### config.mk
export PLATFORM = asap7
export DESIGN_NAME = acc_core_flat
export DESIGN_NICKNAME = d
export VERILOG_FILES = /design/src/rtl/acc_core_pkg.sv /design/src/rtl/acc_core_if.sv /design/src/rtl/acc_core_alu.sv /design/src/rtl/acc_core.sv /design/src/flat_wrapper.sv
export SDC_FILE = /design/constraint.sdc
export NUM_CORES = 2
export LEC_CHECK = 0
export ABC_AREA = 0
export BUFFER_PORTS_ARGS = -buffer_cell BUFx2_ASAP7_75t_R
export CORE_MARGIN = 1.2
export CORE_UTILIZATION = 55
export CORNER = TC
export CTS_CLUSTER_SIZE = 14
export DETAILED_ROUTE_END_ITERATION = 8
export HOLD_SLACK_MARGIN = 12.0
export PLACE_DENSITY = 0.75
export SYNTH_ARGS = -nofsm -noshare
export SYNTH_HDL_FRONTEND = slang
export SYNTH_HIERARCHICAL = 1
export SYNTH_MINIMUM_KEEP_SIZE = 0
export SYNTH_SLANG_ARGS = --single-unit
export TNS_END_PERCENT = 10
### constraint.sdc
# times in ps, capacitances in fF
create_clock -name clk -period 1000 [get_ports clk]
set_input_delay 300 -clock clk [delete_from_list [all_inputs] [get_ports clk]]
set_output_delay 300 -clock clk [all_outputs]
set_load 2 [all_outputs]
### src/rtl/acc_core_pkg.sv
// Shared opcode and FSM state encodings for the acc_core accumulator processor.
package acc_core_pkg;

    localparam logic [3:0] OP_NOP  = 4'h0;
    localparam logic [3:0] OP_LD   = 4'h1;
    localparam logic [3:0] OP_LDI  = 4'h2;
    localparam logic [3:0] OP_ST   = 4'h3;
    localparam logic [3:0] OP_ADD  = 4'h4;
    localparam logic [3:0] OP_SUB  = 4'h5;
    localparam logic [3:0] OP_AND  = 4'h6;
    localparam logic [3:0] OP_OR   = 4'h7;
    localparam logic [3:0] OP_XOR  = 4'h8;
    localparam logic [3:0] OP_SLL  = 4'h9;
    localparam logic [3:0] OP_SRL  = 4'hA;
    localparam logic [3:0] OP_JMP  = 4'hB;
    localparam logic [3:0] OP_BZ   = 4'hC;
    localparam logic [3:0] OP_HALT = 4'hF;

    localparam logic [1:0] ST_IDLE  = 2'd0;
    localparam logic [1:0] ST_FETCH = 2'd1;
    localparam logic [1:0] ST_EXEC  = 2'd2;
    localparam logic [1:0] ST_HALT  = 2'd3;

endpackage

### src/rtl/acc_core_if.sv
// Loader/status bundle of acc_core: the board loader is master, the core is slave.
interface acc_core_if #(
    parameter int DW = 8,
    parameter int AW = 8,
    parameter int MW = 4
) ();
    localparam int IW = 4 + MW;

    logic          start;
    logic          prog_we;
    logic [AW-1:0] prog_addr;
    logic [IW-1:0] prog_data;
    logic [DW-1:0] acc_out;
    logic [AW-1:0] pc_out;
    logic          busy;
    logic          halted;

    modport master (
        output start, prog_we, prog_addr, prog_data,
        input  acc_out, pc_out, busy, halted
    );

    modport slave (
        input  start, prog_we, prog_addr, prog_data,
        output acc_out, pc_out, busy, halted
    );
endinterface

### src/rtl/acc_core_alu.sv
// Combinational accumulator datapath. Opcode 5 subtracts only when ACC_CORE_SUB_EN is defined.
module acc_core_alu
    import acc_core_pkg::*;
#(
    parameter int DW = 8,
    parameter int MW = 4
) (
    input  logic [3:0]    opcode,
    input  logic [DW-1:0] acc,
    input  logic [DW-1:0] dmem_data,
    input  logic [MW-1:0] operand,
    output logic [DW-1:0] acc_next,
    output logic          acc_we,
    output logic          zero
);

    always_comb begin
        acc_next = acc;
        acc_we   = 1'b1;
        case (opcode)
            OP_LD:   acc_next = dmem_data;
            OP_LDI:  acc_next = DW'(operand);
            OP_ADD:  acc_next = acc + dmem_data;
`ifdef ACC_CORE_SUB_EN
            OP_SUB:  acc_next = acc - dmem_data;
`else
            OP_SUB:  acc_we = 1'b0;
`endif
            OP_AND:  acc_next = acc & dmem_data;
            OP_OR:   acc_next = acc | dmem_data;
            OP_XOR:  acc_next = acc ^ dmem_data;
            OP_SLL:  acc_next = {acc[DW-2:0], 1'b0};
            OP_SRL:  acc_next = {1'b0, acc[DW-1:1]};
            default: acc_we = 1'b0;
        endcase
    end

    assign zero = (acc_next == '0);

endmodule

### src/rtl/acc_core.sv
// acc_core top: run/halt FSM, program counter, program memory and data memory.
// Build with ACC_CORE_SUB_EN defined to enable the SUB opcode.
module acc_core
    import acc_core_pkg::*;
#(
    parameter int DW = 8,
    parameter int AW = 8,
    parameter int MW = 4
) (
    input  logic       clk,
    input  logic       rst,
    acc_core_if.slave  bus
);
    localparam int IW     = 4 + MW;
    localparam int PDEPTH = 1 << AW;
    localparam int DDEPTH = 1 << MW;

    logic [IW-1:0] prog_mem [PDEPTH];
    logic [DW-1:0] dmem_reg [DDEPTH];

    logic [1:0]    state_reg, state_next;
    logic [AW-1:0] pc_reg, pc_next;
    logic [DW-1:0] acc_reg;
    logic          z_reg;
    logic [IW-1:0] ir_reg;

    logic [3:0]    opcode;
    logic [MW-1:0] operand;
    logic [DW-1:0] dmem_data;
    logic [DW-1:0] alu_acc;
    logic          alu_we;
    logic          alu_zero;
    logic          stopped;
    logic          in_exec;

    assign opcode    = ir_reg[IW-1:MW];
    assign operand   = ir_reg[MW-1:0];
    assign dmem_data = dmem_reg[operand];
    assign stopped   = (state_reg == ST_IDLE) || (state_reg == ST_HALT);
    assign in_exec   = (state_reg == ST_EXEC);

    acc_core_alu #(.DW(DW), .MW(MW)) u_alu (
        .opcode    (opcode),
        .acc       (acc_reg),
        .dmem_data (dmem_data),
        .operand   (operand),
        .acc_next  (alu_acc),
        .acc_we    (alu_we),
        .zero      (alu_zero)
    );

    // Program memory is a plain RAM: never reset, written only while stopped.
    always_ff @(posedge clk) begin
        if (bus.prog_we && stopped)
            prog_mem[bus.prog_addr] <= bus.prog_data;
    end

    always_ff @(posedge clk) begin
        if (state_reg == ST_FETCH)
            ir_reg <= prog_mem[pc_reg];
    end

    always_comb begin
        state_next = state_reg;
        pc_next    = pc_reg;
        case (state_reg)
            ST_FETCH: state_next = ST_EXEC;
            ST_EXEC: begin
                state_next = (opcode == OP_HALT) ? ST_HALT : ST_FETCH;
                if (opcode == OP_JMP || (opcode == OP_BZ && z_reg))
                    pc_next = AW'(dmem_data);
                else if (opcode != OP_HALT)
                    pc_next = pc_reg + AW'(1);
            end
            default: begin
                if (bus.start) begin
                    state_next = ST_FETCH;
                    pc_next    = '0;
                end
            end
        endcase
    end

    always_ff @(posedge clk or posedge rst) begin
        if (rst) begin
            state_reg <= ST_IDLE;
            pc_reg    <= '0;
            acc_reg   <= '0;
            z_reg     <= 1'b0;
        end else begin
            state_reg <= state_next;
            pc_reg    <= pc_next;
            if (in_exec && alu_we) begin
                acc_reg <= alu_acc;
                z_reg   <= alu_zero;
            end
        end
    end

    always_ff @(posedge clk or posedge rst) begin
        if (rst) begin
            for (int i = 0; i < DDEPTH; i++)
                dmem_reg[i] <= '0;
        end else if (in_exec && opcode == OP_ST) begin
            dmem_reg[operand] <= acc_reg;
        end
    end

    assign bus.acc_out = acc_reg;
    assign bus.pc_out  = pc_reg;
    assign bus.busy    = (state_reg == ST_FETCH) || in_exec;
    assign bus.halted  = (state_reg == ST_HALT);

endmodule

### src/flat_wrapper.sv
// flat-port wrapper written by rule: the top's interface ports become plain ports
module acc_core_flat import acc_core_pkg::*;
#(
    parameter int DW = 8,
    parameter int AW = 8,
    parameter int MW = 4
)
  (clk, rst, bus_start, bus_prog_we, bus_prog_addr, bus_prog_data, bus_acc_out, bus_pc_out, bus_busy, bus_halted);
  acc_core_if #(.DW(DW), .AW(AW), .MW(MW)) bus_i ();
  input  logic clk;
  input  logic rst;
  input wire logic [$bits(bus_i.start)-1:0] bus_start;
  input wire logic [$bits(bus_i.prog_we)-1:0] bus_prog_we;
  input wire logic [$bits(bus_i.prog_addr)-1:0] bus_prog_addr;
  input wire logic [$bits(bus_i.prog_data)-1:0] bus_prog_data;
  output wire logic [$bits(bus_i.acc_out)-1:0] bus_acc_out;
  output wire logic [$bits(bus_i.pc_out)-1:0] bus_pc_out;
  output wire logic [$bits(bus_i.busy)-1:0] bus_busy;
  output wire logic [$bits(bus_i.halted)-1:0] bus_halted;
  assign bus_i.start = bus_start;
  assign bus_i.prog_we = bus_prog_we;
  assign bus_i.prog_addr = bus_prog_addr;
  assign bus_i.prog_data = bus_prog_data;
  assign bus_acc_out = bus_i.acc_out;
  assign bus_pc_out = bus_i.pc_out;
  assign bus_busy = bus_i.busy;
  assign bus_halted = bus_i.halted;
  acc_core #(.DW(DW), .AW(AW), .MW(MW)) u_core (.clk(clk), .rst(rst), .bus(bus_i));
endmodule
==> out/metrics.yaml <==
status:
  outcome: "finished, violations left"
  failed_checks: "max-slew violations"
placement:
  portBuffers: 37
  gp_congestion: 0.582
  place_inst: 10756
  hpwlAfterDp_mm: 20.1
synth:
  async_flop_share_pct: 6.67
  synthCells: 11131
  netlist_area_sq_um: 1480
  yosysWarnings: 34
  synth_cell_types: 47
  synth-seq-cells: 2203
  avgSynthCellArea_sq_um: 0.133
  synth-main-ff-cell: "DFFHQNx1"
  seq_area_frac_synth_pct: 44.2
clocking:
  cts_root_buf: "BUFx16f"
  cts_setup_buffers: 0
  clock_sinks: 2203
  htreeDepth: 4
  cts_buffers: 175
  cts_tree: "built"
  clock_path_buffers: 3
  postCtsHoldBufs: 0
  clock_latency_ps: 125
  clk_pin_slew_ps: 14
  cts_resized: 0
global_routing:
  busiest_layer: "M2"
  grt.total_usage_pct: 13.6
  grt_first_pass_wirelength_mm: 51.2
  m2_usage_pct: 32.2
  grt.m3_usage_pct: 28.2
  use_m4_pct: 3.66
  grt_start_max_net_pins: 150
  grt_pass1_vias: 87279
  grt_overflow: 0
final_layout:
  n_antenna_cell: 0
  seqCellArea_sq_um: 655
  multiInputGateArea_sq_um: 727
  nFillCells: 12351
  syn_to_final_growth_pct: 1.88
  final_cell_count_no_fill: 10967
  largest_reg_flops: 2048
  final_net_count: 10381
  drive_gt1_share_pct: 15.1
timing:
  final_hold_viol_count: 0
  rsz0062_at_grt: "no"
  clock_skew_ps: 18.1
  fin_crit_sh_pct: 86.1
  setup_viol: 0
  fmax_mhz: 1160
  setup-tns-final_ps: 0
  drv_slew: 22
  tightest_slew_ps: 332
  layout_min_cycle_time_ps: 861
  slew-limit-headroom_pct: -3.65
routing:
  drc: 0
  wl_m3_mm: 17.0
  vias_per_cell: 9.13
  avgRoutedWirePerCell_microns: 3.18
  drt_iter0_drc: 2920
  antenna_left: 0
  vias: 100118
  wl_m4_mm: 4.81
  wl_m2_mm: 12.3
  drt-total-wl_mm: 34.9
  dr.pass1.iters: 5
power:
  leakagePower_nw: 1450
  ir_drop_mv: 2.49
  power_mw: 7.64
  power_density_nw_per_um2: 5060
setup_path:
  path_class: "flip-flop to output port"
  crit_fanout: 119
  rrSetupSlack_ps: 142
  cp.arrival_ps: 561
  start_kind: "flip-flop"
  required_ps: 700
  cp-end-kind: "output port"
die:
  dieArea_sq_um: 2950
  initial_core_util_pct: 55.5
  num_io_pins: 38
  row_count: 191
  die_height_microns: 54.3
  die_w_microns: 54.3
  core-area_sq_um: 2670
hold_path:
  hp-class: "flip-flop to flip-flop"
job:
  max_cap_violations: 0
==> layout by cell type (no fill, tap or decap), types with 9 or more instances in the layout <==
master and count:
AND2x2 479, AND2x4 42, AND3x1 451, AND4x1 56, AO21x1 2851, AO221x1 330, AO222x2 45, AO22x1 124
AO31x2 31, AO32x1 53, AOI211x1 13, AOI21x1 16, AOI221x1 24, BUFx2 45, BUFx24 178, BUFx3 57
BUFx6f 34, DFFASRHQNx1 147, DFFHQNx1 2055, INVx1 102, NAND2x1 175, NOR2x1 2058, OA211x2 206, OA21x2 219
OA31x2 48, OAI21x1 12, OR2x2 100, OR3x1 110, OR4x1 65, TIEHIx1 147, XOR2x2 9
==> cells in the mapped netlist (9+ instances only) <==
| cell type | number | area [sq um] |
|---|---|---|
| DFFHQNx1 | 2056 | 600 |
| BUFx2 | 939 | 68.5 |
| OR3x1 | 110 | 9.62 |
| BUFx4f | 19 | 2.22 |
| OA21x2 | 219 | 22.4 |
| AOI21x1 | 16 | 1.87 |
| NOR2x1 | 2058 | 180 |
| AND2x4 | 42 | 6.12 |
| OAI21x1 | 12 | 1.40 |
| AO21x1 | 2851 | 249 |
| AND2x2 | 479 | 41.9 |
| BUFx6f | 12 | 1.75 |
| AO31x2 | 31 | 7.23 |
| AO32x1 | 53 | 6.18 |
| OR2x2 | 100 | 8.75 |
| AND4x1 | 56 | 5.72 |
| XOR2x2 | 9 | 1.44 |
| DFFASRHQNx1 | 147 | 55.7 |
| AO222x2 | 45 | 7.87 |
| AOI211x1 | 13 | 2.27 |
| BUFx3 | 261 | 22.8 |
| AND3x1 | 451 | 39.5 |
| NAND2x1 | 175 | 15.3 |
| OA31x2 | 48 | 10.5 |
| AOI221x1 | 24 | 4.90 |
| AO221x1 | 330 | 48.1 |
| INVx1 | 108 | 4.72 |
| AO22x1 | 124 | 16.3 |
| OA211x2 | 206 | 24.0 |
| OR4x1 | 65 | 6.63 |
==> layout make-up <==
type | instances | share of cell area, %
repair buffers | 138 | 1.07
multi-input cells | 7584 | 48.1
clock inverters | 15 | 0.351
well taps | 575 | 1.11
tie cells | 147 | 0.426
clock buffers | 193 | 5.17
inverters | 112 | 0.347
flip-flops and latches | 2203 | 43.4
==> kinds of logic after synthesis <==
logic type,share of synthesized area [%]
buffers and inverters,6.76
other,0.00295
AO/OA/AOI/OAI,27.5
XOR/XNOR,0.163
flip-flops,44.2
AND/OR/NAND/NOR,21.3
adder cells (fa/ha/maj),0.0708
==> final timing paths <==
check	startpoint	endpoint	depth (start not counted)
min in group asynchronous	rst	u_core/dmem_reg[52]$_DFFE_PP0P_	2
hold reg to reg	u_core/bus.acc_out[4]$_DFFE_PP0P_	u_core/dmem_reg[4]$_DFFE_PP0P_	2
setup reg to reg	u_core/bus.pc_out[0]$_DFFE_PP0P_	u_core/ir_reg[2]$_DFFE_PP_	11
hold / removal	u_core/bus.acc_out[4]$_DFFE_PP0P_	u_core/dmem_reg[4]$_DFFE_PP0P_	2
setup / recovery	u_core/bus.pc_out[0]$_DFFE_PP0P_	bus_pc_out[0]	4
max in group asynchronous	rst	u_core/bus.pc_out[4]$_DFFE_PP0P_	3
==> layer usage <==
layer	vias to the layer above	part of all wire (%)
M1	36670	-
M2	55209	35
M3	7623	49
M4	593	14
M5	17	2.1
M6	6	0.049
M7	-	0.037
==> power by group <==
| part | switching, mW | leakage (nW) | internal (mW) |
|---|---|---|---|
| clock network | 0.999 | 132 | 1.79 |
| logic | 0.853 | 855 | 0.729 |
| registers | 0.205 | 462 | 3.07 |
| total | 2.06 | 1450 | 5.58 |
==> through the flow <==
stage                     area (sq um)  hold slack (ps)  util (%)  worst slack, ps
after global placement            1430             69.6      53.3              239
after global routing              1510             67.7      56.5              112
after detailed placement          1430             70.0      53.3              231
after floorplan                   1490             67.6         -              302
after CTS                         1510             58.9      56.5              153
final                             1510             64.0      56.5              139
==> worst max-delay path, cell delays in order (launching register included) <==
cell	delay [ps]
DFFASRHQNx1	68
BUFx10	34
BUFx24	70
INVx8	91
BUFx2	49
Power figures use the tool's default switching activity.
